$ cat src/rtl/ahb_pkg.sv
// Purpose: shared AHB-Lite encodings and the default-slave state type.
// Latency: none (declarations only).
// Backpressure: none (declarations only).
package ahb_pkg;

   localparam logic [1:0] HTRANS_IDLE   = 2'b00;
   localparam logic [1:0] HTRANS_BUSY   = 2'b01;
   localparam logic [1:0] HTRANS_NONSEQ = 2'b10;
   localparam logic [1:0] HTRANS_SEQ    = 2'b11;

   localparam logic HRESP_OKAY  = 1'b0;
   localparam logic HRESP_ERROR = 1'b1;

   // ERR1/ERR2 form the mandatory two-cycle ERROR response
   typedef enum logic [1:0] {
      DS_IDLE = 2'd0,
      DS_ERR1 = 2'd1,
      DS_ERR2 = 2'd2
   } ds_state_t;

endpackage

$ cat src/rtl/ahb_default_slave.sv
// Purpose: default slave for unmapped accesses: two-cycle ERROR response plus error log.
// Latency: response starts the cycle after the capturing edge; log updates on that same edge.
// Backpressure: inserts exactly one wait state (ERR1) per unmapped NONSEQ/SEQ transfer.
module ahb_default_slave
   import ahb_pkg::*;
(
   input  logic        clk,
   input  logic        rst_n,
   input  logic        capture,
   input  logic        unmapped,
   input  logic        trans_active,
   input  logic [31:0] haddr,
   input  logic        err_clr,
   output logic        hready,
   output logic        hresp,
   output logic [15:0] err_count,
   output logic [31:0] err_addr
);

   ds_state_t state;
   logic      new_err;

   assign new_err = capture & unmapped & trans_active;

   // Response FSM; hready/hresp are registered alongside the state
   always_ff @(posedge clk) begin
      if (!rst_n) begin
         state  <= DS_IDLE;
         hready <= 1'b1;
         hresp  <= HRESP_OKAY;
      end else begin
         case (state)
            DS_ERR1: begin
               state  <= DS_ERR2;
               hready <= 1'b1;
               hresp  <= HRESP_ERROR;
            end
            default: begin
               // IDLE and ERR2 both accept the next address phase when it is captured
               if (capture) begin
                  if (new_err) begin
                     state  <= DS_ERR1;
                     hready <= 1'b0;
                     hresp  <= HRESP_ERROR;
                  end else begin
                     state  <= DS_IDLE;
                     hready <= 1'b1;
                     hresp  <= HRESP_OKAY;
                  end
               end
            end
         endcase
      end
   end

   // Error log: a new error beats a clear, so a clear never loses a fresh error
   always_ff @(posedge clk) begin
      if (!rst_n) begin
         err_count <= 16'h0000;
         err_addr  <= 32'h0000_0000;
      end else if (new_err) begin
         err_addr <= haddr;
         if (err_clr) begin
            err_count <= 16'h0001;
         end else if (err_count != 16'hFFFF) begin
            err_count <= err_count + 16'h0001;
         end
      end else if (err_clr) begin
         err_count <= 16'h0000;
         err_addr  <= 32'h0000_0000;
      end
   end

endmodule

$ cat src/rtl/ahb_lite_interconnect.sv
// Purpose: single-master AHB-Lite decoder, data-phase slave mux and built-in default slave.
// Latency: HSEL_S combinational from HADDR; data-phase outputs follow the selected slave with no added delay.
// Backpressure: HREADY is the selected slave's HREADYOUT (or default-slave ready); sel_q holds while HREADY=0.
module ahb_lite_interconnect
   import ahb_pkg::*;
#(
   parameter int                       NUM_SLAVES    = 4,
   parameter logic [NUM_SLAVES*32-1:0] SLAVE_BASE    = {32'h5200_0000, 32'h5100_0000,
                                                        32'h5000_0000, 32'h0000_0000},
   parameter logic [NUM_SLAVES*32-1:0] SLAVE_MASK    = {NUM_SLAVES{32'hFF00_0000}},
   parameter logic [31:0]              DEFAULT_RDATA = 32'hDEAD_BEEF
) (
   input  logic                       HCLK,
   input  logic                       HRESETn,
   input  logic [31:0]                HADDR,
   input  logic [1:0]                 HTRANS,
   output logic [NUM_SLAVES-1:0]      HSEL_S,
   input  logic [NUM_SLAVES*32-1:0]   HRDATA_S,
   input  logic [NUM_SLAVES-1:0]      HREADYOUT_S,
   input  logic [NUM_SLAVES-1:0]      HRESP_S,
   output logic [31:0]                HRDATA,
   output logic                       HREADY,
   output logic                       HRESP,
   input  logic                       ERR_CLR,
   output logic [15:0]                ERR_COUNT,
   output logic [31:0]                ERR_ADDR
);

   localparam int            SW          = $clog2(NUM_SLAVES + 1);
   localparam logic [SW-1:0] SEL_DEFAULT = SW'(NUM_SLAVES);

   logic [SW-1:0] hit_idx;
   logic          hit_any;
   logic [SW-1:0] sel_q;
   logic          dtrans_q;
   logic          ds_hready;
   logic          ds_hresp;
   logic          unused_htrans0;

   // HTRANS[0] only separates BUSY from IDLE and SEQ from NONSEQ, which routing ignores
   assign unused_htrans0 = HTRANS[0];

   // Address decode; scanning downward lets the lowest matching index win overlaps
   always_comb begin
      hit_idx = SEL_DEFAULT;
      hit_any = 1'b0;
      HSEL_S  = '0;
      for (int i = NUM_SLAVES - 1; i >= 0; i--) begin
         if (((HADDR ^ SLAVE_BASE[i*32 +: 32]) & SLAVE_MASK[i*32 +: 32]) == 32'h0000_0000) begin
            hit_idx   = SW'(i);
            hit_any   = 1'b1;
            HSEL_S    = '0;
            HSEL_S[i] = 1'b1;
         end
      end
   end

   // Data-phase select register, advanced only when the bus is ready
   always_ff @(posedge HCLK) begin
      if (!HRESETn) begin
         sel_q    <= SEL_DEFAULT;
         dtrans_q <= 1'b0;
      end else if (HREADY) begin
         sel_q    <= hit_idx;
         dtrans_q <= HTRANS[1];
      end
   end

   ahb_default_slave u_ds (
      .clk          (HCLK),
      .rst_n        (HRESETn),
      .capture      (HREADY),
      .unmapped     (~hit_any),
      .trans_active (HTRANS[1]),
      .haddr        (HADDR),
      .err_clr      (ERR_CLR),
      .hready       (ds_hready),
      .hresp        (ds_hresp),
      .err_count    (ERR_COUNT),
      .err_addr     (ERR_ADDR)
   );

   // Data-phase mux; an IDLE/BUSY data phase on the default slave is always zero-wait OKAY
   always_comb begin
      HRDATA = DEFAULT_RDATA;
      HREADY = 1'b1;
      HRESP  = HRESP_OKAY;
      if (sel_q == SEL_DEFAULT) begin
         if (dtrans_q) begin
            HREADY = ds_hready;
            HRESP  = ds_hresp;
         end
      end else begin
         for (int i = 0; i < NUM_SLAVES; i++) begin
            if (sel_q == SW'(i)) begin
               HRDATA = HRDATA_S[i*32 +: 32];
               HREADY = HREADYOUT_S[i];
               HRESP  = HRESP_S[i];
            end
         end
      end
   end

endmodule

$ cat config.mk
export PLATFORM = ihp-sg13g2
export DESIGN_NAME = ahb_lite_interconnect
export DESIGN_NICKNAME = d
export VERILOG_FILES = /design/src/rtl/ahb_pkg.sv /design/src/rtl/ahb_default_slave.sv /design/src/rtl/ahb_lite_interconnect.sv
export SDC_FILE = /design/constraint.sdc
export NUM_CORES = 1
export LEC_CHECK = 0
export ABC_AREA = 1
export BUFFER_PORTS_ARGS = -buffer_cell sg13g2_buf_2
export CAP_MARGIN = 15
export CORE_MARGIN = 35
export CORE_UTILIZATION = 45
export CTS_BUF_LIST = sg13g2_buf_4 sg13g2_buf_8 sg13g2_buf_16
export DETAILED_ROUTE_END_ITERATION = 8
export HOLD_SLACK_MARGIN = 0.12
export PLACE_DENSITY = 0.83
export REMOVE_ABC_BUFFERS = 1
export SKIP_LAST_GASP = 1
export SYNTH_ARGS = -nofsm -noshare
export SYNTH_HDL_FRONTEND = slang
export SYNTH_HIERARCHICAL = 1
export SYNTH_SLANG_ARGS = --single-unit
$ cat constraint.sdc
create_clock -name HCLK -period 1.65 [get_ports HCLK]
set_input_delay 0.165 -clock HCLK [delete_from_list [all_inputs] [get_ports HCLK]]
set_output_delay 0.165 -clock HCLK [all_outputs]
set_load 0.005 [all_outputs]
======== Yosys cells after proc, flatten, opt, wreduce, memory -nomap -nowiden ========
Index checks and enable logic that the tools add are counted.
storage, ports and cells
  flip-flop bits (word level) ............. 56
  bits in latches ......................... 0
  bits in writable memories ............... 0
  bits in read-only memories .............. 0
  input bits .............................. 173
  output and inout port bits .............. 86
  word-level logic and storage cells ...... 74
  memories ................................ 0
cells by class
  add/sub/neg operators ................... 1
  $mul .................................... 0
  div/mod/pow operators ................... 0
  $lt $le $gt $ge ......................... 0
  equal/unequal tests ..................... 6
  shifts and indexed selects .............. 0
  multiplexer cells ....................... 42
  bitwise operators ....................... 7
  reductions and logical operators ........ 10
operators with widths
  cell                                                                    number
  32-bit two-way mux                                                      7
  32-bit zero test                                                        4
  16-bit two-way mux                                                      4
  1-bit two-way mux                                                       21
  16-bit by 1-bit adder with 16-bit output (second input constant)        1
  4-bit two-way mux                                                       4
  16-bit inequality test (second input constant)                          1
  3-bit two-way mux                                                       4
  3-bit by 2-bit equality test with 1-bit output (second input constant)  2
  3-bit inverter                                                          2
  2-bit nonzero test                                                      3
  2-bit two-way mux                                                       2
  3-bit by 1-bit equality test with 1-bit output (second input constant)  1
  3-bit equality test (second input constant)                             1
  3-bit zero test                                                         1
  1-bit bitwise AND                                                       2
  2-bit by 1-bit equality test with 1-bit output (second input constant)  1
  1-bit inverter                                                          2
  2-bit inverter                                                          1
  2-bit AND reduction                                                     1
  2-bit OR reduction                                                      1

======== Depth between registers and ports, before layout ========
Gate-level depths: netlist (run 1).
  depth in word-level cells ............... 12
  mapped depth ............................ 15
  depth with buffers taken out ............ 14

======== By module ========
The synthesis (run 1) kept the hierarchy.
by module, submodules not included
  module                 times used  cells an instance  area an instance (sq um)  seq. area each (sq um)
  ahb_default_slave      1           241                4242.6                    2547.4
  ahb_lite_interconnect  1           224                2087.7                    196.0

======== Worst setup path before layout (run 1) ========
OpenSTA, ideal clock, no wires.
  kind .................................... reg2reg
  from .................................... register u_ds.err_count[1]
  to ...................................... register u_ds.err_count[10]
  library setup time ...................... 0.126 ns
  data arrival time ....................... 1.393 ns
  required time ........................... 1.524 ns
  setup slack ............................. 0.131 ns
  cell stages (with the launch flop) ...... 12
  buffers on the path ..................... 1
  clock period less this slack ............ 1.519 ns
  path through ............................ dfrbpq_1 -> nand2_2 -> nor3_2 -> nand4_1 -> nor3_2 -> nand4_1 -> nor3_2 -> nand3_1 -> nand2_2 -> buf_8 -> nand2_2 -> a21oi_2
between the ends
  word-level cells in the longest chain between the ends .. 4
  elaborated cells between the ends (all ways) .. 7
  those cells by class .................... 1 x add/sub; 1 x eq/ne; 3 x mux; 2 x reduce/logical
RTL lines
  item                                      line                     RTL
  start: declaration                        ahb_default_slave.sv:16  output logic [15:0] err_count,
  start signal: assignment                  ahb_default_slave.sv:66  err_count <= err_count + 16'h0001;
  16-bit by 1-bit adder with 16-bit output  ahb_default_slave.sv:66
  16-bit two-way mux                        ahb_default_slave.sv:65  end else if (err_count != 16'hFFFF) begin
  16-bit two-way mux                        ahb_default_slave.sv:63  if (err_clr) begin
  16-bit two-way mux                        ahb_default_slave.sv:61  end else if (new_err) begin
Several ways; a longest one is shown, not always the timed one. The select of a mux whose other input is x is not followed.
A chain may end at the register's enable or synchronous reset.

======== Worst setup path in the final report (run 1) ========
  from .................................... register u_ds.err_count[0]
  to ...................................... register u_ds.err_count[2]
The elaborated chain is that of the path after synthesis.

==> results_dict.tcl, run 1 <==
set metrics [dict create \
    hp-class "in -> reg" \
    timing.hold.ws_ps 135 \
    swShare_pct 17.6 \
    final_nets 1018 \
    setup_viol 0 \
    path_delay_family "simple AND/OR/NAND/NOR gates" \
    dr.pass1.iters 4 \
    synth-main-ff-cell "dfrbpq_1" \
    drive_above_1_share_pct 38.7 \
    avgSynthCellArea_um2 13.6 \
    hp-start "HRESETn" \
    regArea_um2 2750 \
    worstReg2RegStart "u_ds/err_count[0]$_SDFFE_PN0P_" \
    path_buf_inv 1 \
    die_h_um 189 \
    cts_buffers 9 \
    status "finished clean" \
    path_common_cell "nor3_2" \
    yosysTopAreaCellShare_pct 43.3 \
    max_stage_delay_ps 200 \
    slew_violations 0 \
    cp.arrival_ps 1710 \
    power.share.clock_pct 17.1 \
    startpoint_type "flip-flop" \
    switchingPower_mw 0.496 \
    dieArea_um2 35600 \
    via_count 4595 \
    nWellTaps 0 \
    slew-limit-headroom_pct 90.0 \
    p_seq_share_pct 67.9 \
    grt_use_metal4_pct 0.0121 \
    multiInputGateArea_um2 3140 \
    drv_fanout 0 \
    cts_tree "built" \
    grt_antenna_before_repair 0 \
    critPathCaptureType "flip-flop" \
    dpl.hpwl_um 22800 \
    fin_skew_ps 8.37 \
    finalHoldViolations 0 \
    grt_pass1_wl_um 36400 \
    crit_path_top_delay_cell "dfrbpq_2" \
    nFillCells 649 \
    grt_overflow 0 \
    top_usage_layer "Metal2" \
    die_x_um 189 \
    use_metal2_pct 19.7 \
    htree_levels 3 \
    rr_endpoint "u_ds/err_count[2]$_SDFFE_PN0P_" \
    placed_area_um2 9200 \
    synthCells 465 \
    cts_sinks 56 \
    first_iter_violations 307 \
    crit_fanout 7 \
    cellPowerDensity_nw_per_um2 287 \
    synth_common_cells "94 x nor2_1, 56 x dfrbpq_1, 52 x a22oi_1, 37 x inv_1, 37 x nand2_1" \
    yosysTopAreaCell "dfrbpq_1" \
    path_cells "nand2_2 > nor3_2 > nand4_1 > nor3_2 > nand4_1 > nor3_2 > nand3_1 > nand2_2 > buf_1 > nand2_1 > a21oi_2" \
    ant_nets 0 \
    p_int_mw 2.32 \
    crit_type "reg -> reg" \
    pin_count 259 \
    leakagePower_nw 296 \
    hold_depth 3 \
    yosysMostFrequentCell "nor2_1" \
    synthTopCellsByArea "dfrbpq_1 43%, nor2_1 11%, a22oi_1 8.9%" \
    grt_pass1_vias 4347 \
    worst_slew_pin_slew_ps 251 \
    synth_seq_area_share_pct 43.3 \
    start_util_pct 47.1 \
    syn-cell-area_um2 6330 \
    critPathRequiredTime_ps 1760 \
    reg2regPathDepth 11 \
    area_delta_synth_final_pct 54.7 \
    rows 30 \
    fin_crit_sh_pct 97.3 \
    routabilityCongestion 0.729 \
    min_to "dtrans_q$_SDFFE_PN0P_" \
    fin_util_pct 72.9 \
    viasPerCell 5.45 \
    maxCapViolations 0 \
    wl_um 27100 \
    final_area_um2 9800 \
    synth_cell_type_count 26 \
    drc 0 \
    grt_use_metal3_pct 17.9 \
    period_needed_ps 1600 \
    clock_latency_ps 230 \
    ys_ff_latch 56 \
    core_um2 13400 \
    cts.clk_slew.worst_paths_ps 50 \
    rsz0062_at_grt "yes" \
    antenna_cells 0 \
    pwr-share-comb_pct 15.0 \
    ctsRootBufferMaster "buf_4" \
    max_freq_mhz 623 \
    cts_buffer_depth 2 \
    grt_use_total_pct 9.39 \
    reg2reg_slack_ps 50 \
    port_buffers 257 \
    ys_warn_count 4 \
    vdd_drop_max_mv 5.51 \
    wl_per_cell_um 32.2 \
    grt_start_max_net_pins 9 \
]
==> sequential cells by signal, indices dropped and copies added, names as in the netlist <==
register and cells:
u_ds/err_addr 32, u_ds/err_count 16, sel_q 3, u_ds/state 2, dtrans_q 1, u_ds/hready 1
u_ds/hresp 1
==> cells by family after synthesis <==
logic type,share of synthesized area [%]
simple gates,32.6
compound gates,16.4
buf+inv,7.14
flops,43.3
other cells,0.229
xor+xnor,0.229
==> power by group through the flow <==
stage          Combinational (mW)  Clock, mW  Sequential, mW
2_1_floorplan               0.123          0            1.93
3_3_place_gp                0.356          0            1.93
3_5_place_dp                0.366          0            1.93
4_1_cts                     0.393      0.494            1.91
5_1_grt                     0.454      0.541            1.91
6_report                    0.421      0.482            1.91
==> what timing repair did <==
item                       in CTS  in global routing
resized for setup               1                 22
setup buffers                   0                 11
setup endpoints to repair       1                 60
hold buffers                   18                  3
hold endpoints to repair       18                  3
pin swaps                       0                  5
==> final cells by class <==
type,instances,share of cell area [%]
Clock buffer,9,1.33
Inverter,40,2.31
Timing Repair Buffer,337,32.1
Tie cell,56,4.15
Multi-Input combinational cell,345,32.0
Sequential cell,56,28.1
==> metrics by stage <==
| step | total power [mW] | cells | setup WS [ps] | TNS (ps) |
|---|---|---|---|---|
| after floorplan | 2.05 | 497 | -925 | -34490 |
| after global placement | 2.29 | 802 | 93.6 | 0 |
| after detailed placement | 2.30 | 802 | 32.4 | 0 |
| after CTS | 2.79 | 829 | 6.67 | 0 |
| after global routing | 2.91 | 843 | -93.9 | -864 |
| final | 2.81 | 843 | 45.3 | 0 |
==> worst reg2reg max path: cells and delay by family (launching register included) <==
family / cells / stage delay [ps]
buffers and inverters: 1 / 100
AND/OR/NAND/NOR: 9 / 1110
flip-flops: 1 / 200
AO/OA/AOI/OAI: 1 / 70
==> metal layers <==
layer	wire, um	vias up	part of all wire [%]
Metal1	-	2310	-
Metal2	12000	2120	44
Metal3	14200	163	52
Metal4	900	2	3.3
Metal5	3	-	0.011
==> worst max path at each step <==
stage / slack [ps] / cells after the start / startpoint / end
2_1_floorplan: -930 / 14 / sel_q[1]$_SDFFE_PN0P_ / u_ds/err_count[0]$_SDFFE_PN0P_
3_3_place_gp: 90 / 12 / sel_q[0]$_SDFFE_PN0P_ / u_ds/err_count[7]$_SDFFE_PN0P_
3_5_place_dp: 30 / 11 / sel_q[0]$_SDFFE_PN0P_ / u_ds/err_count[8]$_SDFFE_PN0P_
4_1_cts: 7 / 11 / sel_q[0]$_SDFFE_PN0P_ / u_ds/err_addr[31]$_SDFFE_PN0P_
5_1_grt: -90 / 14 / sel_q[1]$_SDFFE_PN0P_ / u_ds/err_addr[1]$_SDFFE_PN0P_
6_report: 50 / 11 / u_ds/err_count[0]$_SDFFE_PN0P_ / u_ds/err_count[2]$_SDFFE_PN0P_
==> placed cells by master, fill, tap and decap left out, types with 25 or more instances in the layout <==
cell type  netlist  routed
inv_1           37      37
a22oi_1         52      52
nor2_1          94      93
buf_1           18      43
nand2b_1        33      33
tiehi            2      56
buf_2            0     272
nand2_1         37      37
dfrbpq_1        56      51
nor3_1          25      25
o21ai_1         26      26
Power figures use the tool's default switching activity.
==> inputs of run 2 (changes only) <==
- PLACE_DENSITY: 0.83 -> 0.93
- REMOVE_ABC_BUFFERS: 1 -> default
==> results_dict.tcl, run 2 (synthesis results as in run 1) <==
set metrics [dict create \
    period_needed_ps 1650 \
    port_buffers 257 \
    p_int_mw 2.31 \
    reg2regPathDepth 11 \
    rsz0062_at_grt "yes" \
    setup_tns_ps 0 \
    crit_fanout 6 \
    largestRegisters "u_ds/err_addr (32), u_ds/err_count (16), sel_q (3)" \
    min_to "u_ds/err_addr[11]$_SDFFE_PN0P_" \
    hold_depth 3 \
    dpl.hpwl_um 23300 \
    maxCapViolations 0 \
    regArea_um2 2750 \
    slew-limit-headroom_pct 88.7 \
    swShare_pct 17.4 \
    finalHoldViolations 0 \
    rows 30 \
    area_delta_synth_final_pct 51.9 \
    grt_pass1_vias 4368 \
    cts_sinks 56 \
    rr_endpoint "u_ds/err_count[1]$_SDFFE_PN0P_" \
    grt_start_max_net_pins 9 \
    crit_type "reg -> reg" \
    grt_overflow 0 \
    antenna_cells 0 \
    ant_nets 0 \
    worstReg2RegStart "u_ds/err_count[0]$_SDFFE_PN0P_" \
    final_nets 1002 \
    grt_use_total_pct 9.33 \
    grt_pass1_wl_um 36100 \
    drive_above_1_share_pct 39.7 \
    reg2reg_slack_ps 2 \
    drv_fanout 0 \
    htree_levels 3 \
    fin_util_pct 71.5 \
    p_seq_share_pct 68.4 \
    wl_per_cell_um 32.5 \
    cp.arrival_ps 1760 \
    viasPerCell 5.51 \
    grt_antenna_before_repair 0 \
    switchingPower_mw 0.485 \
    cts_buffers 9 \
    routabilityCongestion 0.728 \
    wl_um 26900 \
    ctsRootBufferMaster "buf_4" \
    drc 0 \
    via_count 4560 \
    wl_metal4_um 1160 \
    critPathRequiredTime_ps 1760 \
    vdd_drop_max_mv 3.73 \
    power.share.clock_pct 17.0 \
    pin_count 259 \
    dr.pass1.iters 4 \
    clock_latency_ps 230 \
    layout_common_cells "273 x buf_2, 92 x nor2_1, 56 x tiehi" \
    setup_viol 0 \
    final_common_cell "buf_2" \
    status "finished clean" \
    critPathCaptureType "flip-flop" \
    max_freq_mhz 607 \
    dieArea_um2 35600 \
    cts_buffer_depth 2 \
    leakagePower_nw 309 \
    nFillCells 641 \
    fin_crit_sh_pct 99.9 \
    hp-start "HADDR[11]" \
    slew_violations 0 \
    drt-metal2-wl_um 11900 \
    startpoint_type "flip-flop" \
    first_iter_violations 374 \
    start_util_pct 47.1 \
    cts_tree "built" \
    dr_wl_metal3_um 13700 \
    cts.clk_slew.worst_paths_ps 50 \
    top_register "u_ds/err_addr" \
    fin_skew_ps 6.29 \
    hp-class "in -> reg" \
    cellPowerDensity_nw_per_um2 290 \
    multiInputGateArea_um2 3140 \
    die_x_um 189 \
    core_um2 13400 \
    die_h_um 189 \
    pwr-share-comb_pct 14.6 \
    worst_slew_pin_slew_ps 282 \
    largest_reg_flops 32 \
    nWellTaps 0 \
]
run 2: cell count changes in the layout (fill, tap and decap cells not counted), moves of 2 or more:
cell / change
buf_8: +2
dfrbpq_2: -2
dlygate4sd3_1: -11
buf_1: -8
dfrbpq_1: +2
run 2: per-stage QoR:
step | std cells | hold slack [ps] | instance area, um^2 | total power [mW] | worst slack, ps
finish | 827 | 131 | 9620 | 2.79 | 1.60
global route | 827 | 121 | 9620 | 2.87 | -173
CTS | 820 | 120 | 9490 | 2.78 | -4.35
detailed placement | 800 | 304 | 9190 | 2.30 | -27.1
global placement | 800 | 299 | 9190 | 2.29 | 88.8
floorplan | 519 | 251 | 6720 | 2.06 | 131
run 2: critical path, stage by stage, from the launching register on:
cell,delay (ps)
dfrbpq_2,200
nand2_2,80
nor3_2,120
nand4_1,170
nor3_2,150
nand4_1,190
nor3_2,120
nand3_1,130
nand2_2,110
buf_8,100
nand2_1,80
a21oi_2,70
run 2: how the worst max path moves through the flow:
| stage | start | end | slack (ps) | cells past startpoint |
|---|---|---|---|---|
| 2_1_floorplan | u_ds/err_count[1]$_SDFFE_PN0P_ | u_ds/err_count[10]$_SDFFE_PN0P_ | 130 | 11 |
| 3_3_place_gp | sel_q[2]$_SDFFE_PN1P_ | u_ds/err_addr[4]$_SDFFE_PN0P_ | 90 | 13 |
| 5_1_grt | u_ds/err_count[0]$_SDFFE_PN0P_ | u_ds/err_count[1]$_SDFFE_PN0P_ | -170 | 11 |
| 6_report | u_ds/err_count[0]$_SDFFE_PN0P_ | u_ds/err_count[1]$_SDFFE_PN0P_ | 2 | 11 |
| 3_5_place_dp | sel_q[2]$_SDFFE_PN1P_ | u_ds/err_addr[20]$_SDFFE_PN0P_ | -30 | 13 |
| 4_1_cts | sel_q[2]$_SDFFE_PN1P_ | u_ds/err_addr[4]$_SDFFE_PN0P_ | -4 | 13 |
run 2: metal layers:
layer | up-vias | track usage, % | share of wire, %
Metal1 | 2281 | - | -
Metal2 | 2105 | 20.5 | 44
Metal3 | 170 | 16.8 | 51
Metal4 | 4 | 0.302 | 4.3
Metal5 | - | 0 | 0.041
run 2: cell type report:
class | instances | area share [%]
Multi-Input combinational cell | 345 | 32.7
Clock buffer | 9 | 1.36
Timing Repair Buffer | 321 | 30.8
Tie cell | 56 | 4.23
Sequential cell | 56 | 28.6
Inverter | 40 | 2.36
run 2: what timing repair did:
item                                    CTS  global route
pin swaps                                 3             6
setup buffers                             4             5
resized for setup                         4            14
endpoints found under the hold margin     8             3
endpoints found under the setup margin   17            51
hold buffers                              7             3
cloned                                    0             0
run 2: power by group through the flow:
stage	logic (mW)	clock network [mW]	registers (mW)
6_report	0.407	0.474	1.91
5_1_grt	0.439	0.522	1.91
4_1_cts	0.387	0.482	1.91
3_5_place_dp	0.370	0	1.93
3_3_place_gp	0.355	0	1.93
2_1_floorplan	0.133	0	1.93
==> inputs of run 3 (changes only) <==
- CORE_ASPECT_RATIO: default -> 0.7
==> results_dict.tcl, run 3 (synthesis results as in run 1) <==
set metrics [dict create \
    status "finished clean" \
    critPathCaptureType "flip-flop" \
    grt_start_max_net_pins 9 \
    grt_pass1_vias 4329 \
    antenna_cells 0 \
    setup_viol 0 \
    core_um2 13400 \
    clock_latency_ps 170 \
    htree_levels 3 \
    worstReg2RegStart "u_ds/err_count[2]$_SDFFE_PN0P_" \
    fin_skew_ps 2.49 \
    vdd_drop_max_mv 4.90 \
    pin_count 259 \
    grt_use_total_pct 9.15 \
    period_needed_ps 1570 \
    ctsRootBufferMaster "buf_8" \
    dpl.hpwl_um 23500 \
    use_metal2_pct 18.8 \
    rsz0062_at_grt "yes" \
    nWellTaps 0 \
    grt_pass1_wl_um 35900 \
    maxCapViolations 0 \
    routabilityCongestion 0.739 \
    reg2reg_slack_ps 80 \
    layout_common_cells "266 x buf_2, 93 x nor2_1, 56 x tiehi" \
    cts.clk_slew.worst_paths_ps 30 \
    min_to "u_ds/err_addr[18]$_SDFFE_PN0P_" \
    top_register "u_ds/err_addr" \
    leakagePower_nw 302 \
    start_util_pct 47.3 \
    top_usage_layer "Metal2" \
    dieArea_um2 35800 \
    hold_buffers 0 \
    worst_slew_pin_slew_ps 199 \
    wl_um 26500 \
    dr.pass1.iters 4 \
    cts_sinks 56 \
    wl_per_cell_um 32.3 \
    hold_depth 3 \
    reg2regPathDepth 13 \
    hp-start "HADDR[18]" \
    drive_above_1_share_pct 39.3 \
    critPathRequiredTime_ps 1700 \
    final_common_cell "buf_2" \
    worst_slack_ps 83.0 \
    crit_type "reg -> reg" \
    die_h_um 169 \
    cts_tree "built" \
    first_iter_violations 318 \
    rows 25 \
    setup_tns_ps 0 \
    largestRegisters "u_ds/err_addr (32), u_ds/err_count (16), sel_q (3)" \
    startpoint_type "flip-flop" \
    place_ws_ps -46.2 \
    grt_antenna_before_repair 0 \
    max_freq_mhz 638 \
    drv_fanout 0 \
    port_buffers 257 \
    cellPowerDensity_nw_per_um2 316 \
    grt_use_metal4_pct 0.121 \
    die_x_um 212 \
    grt_overflow 0 \
    cts_buffers 9 \
    viasPerCell 5.52 \
    rr_endpoint "u_ds/err_count[14]$_SDFFE_PN0P_" \
    fin_crit_sh_pct 95.0 \
    area_delta_synth_final_pct 50.6 \
    ant_nets 0 \
    hp-class "in -> reg" \
    drc 0 \
    slew-limit-headroom_pct 92.1 \
    largest_reg_flops 32 \
    finalHoldViolations 0 \
    grt_use_metal3_pct 17.7 \
    cp.arrival_ps 1610 \
    final_nets 996 \
    via_count 4535 \
    slew_violations 0 \
    cts_buffer_depth 2 \
    crit_fanout 4 \
]
[run 3: cell types whose count changed in the layout (fill, tap and decap cells not counted), moves of 7 or more]
| cell | delta |
|---|---|
| buf_8 | +7 |
| dlygate4sd3_1 | -10 |
| buf_2 | -7 |
| buf_1 | +11 |
| buf_4 | -7 |
[run 3: worst max path at each step]
stage	end	slack, ps	from	cells after the start
5_1_grt	u_ds/err_count[3]$_SDFFE_PN0P_	-40	u_ds/err_count[2]$_SDFFE_PN0P_	12
2_1_floorplan	u_ds/err_count[10]$_SDFFE_PN0P_	130	u_ds/err_count[1]$_SDFFE_PN0P_	11
6_report	u_ds/err_count[14]$_SDFFE_PN0P_	80	u_ds/err_count[2]$_SDFFE_PN0P_	13
4_1_cts	u_ds/err_addr[29]$_SDFFE_PN0P_	40	sel_q[0]$_SDFFE_PN0P_	13
3_5_place_dp	u_ds/err_addr[29]$_SDFFE_PN0P_	-50	sel_q[0]$_SDFFE_PN0P_	13
3_3_place_gp	u_ds/err_addr[4]$_SDFFE_PN0P_	70	sel_q[0]$_SDFFE_PN0P_	13
[run 3: timing repair]
item                       CTS  global route
pin swaps                    0             5
resized for setup            2            17
setup endpoints to repair   10            42
setup buffers                0             9
[run 3: per-stage QoR]
step | cell area (um^2) | utilization, % | power [mW] | instances | hold WS, ps
3_3_place_gp | 9210 | 68.8 | 2.29 | 803 | 299
2_1_floorplan | 6720 | - | 2.06 | 519 | 251
3_5_place_dp | 9210 | 68.8 | 2.31 | 803 | 303
5_1_grt | 9530 | 71.3 | 3.10 | 821 | 176
4_1_cts | 9430 | 70.5 | 3.01 | 812 | 179
6_report | 9530 | 71.3 | 3.01 | 821 | 193
[run 3: routing by layer]
layer / wire length (um) / up-vias
Metal5: 3 / -
Metal4: 952 / 4
Metal3: 14600 / 184
Metal1: - / 2270
Metal2: 10900 / 2077
[run 3: critical path, cell delays in order (launching register included)]
cell      delay [ps]
dfrbpq_2         200
inv_1             70
nor3_2           120
nand4_1          110
buf_2            120
nor3_2            90
nand4_1          150
nor3_2           130
buf_1             90
buf_1             60
buf_1            100
a21oi_1           90
nor2_2            70
nor3_2            40
[run 3: power by group]
part | internal, mW | switching (mW)
Combinational | 0.200 | 0.182
Sequential | 1.90 | 0.0225
Clock | 0.402 | 0.304
Total | 2.50 | 0.509
[run 3: area by class of cell]
class / instances / area, um^2
clock buffers: 9 / 212
multi-input cells: 345 / 3140
tie cells: 56 / 406
repair buffers: 315 / 2800
inverters: 40 / 227
fillers: 671 / 3850
flip-flops and latches: 56 / 2750
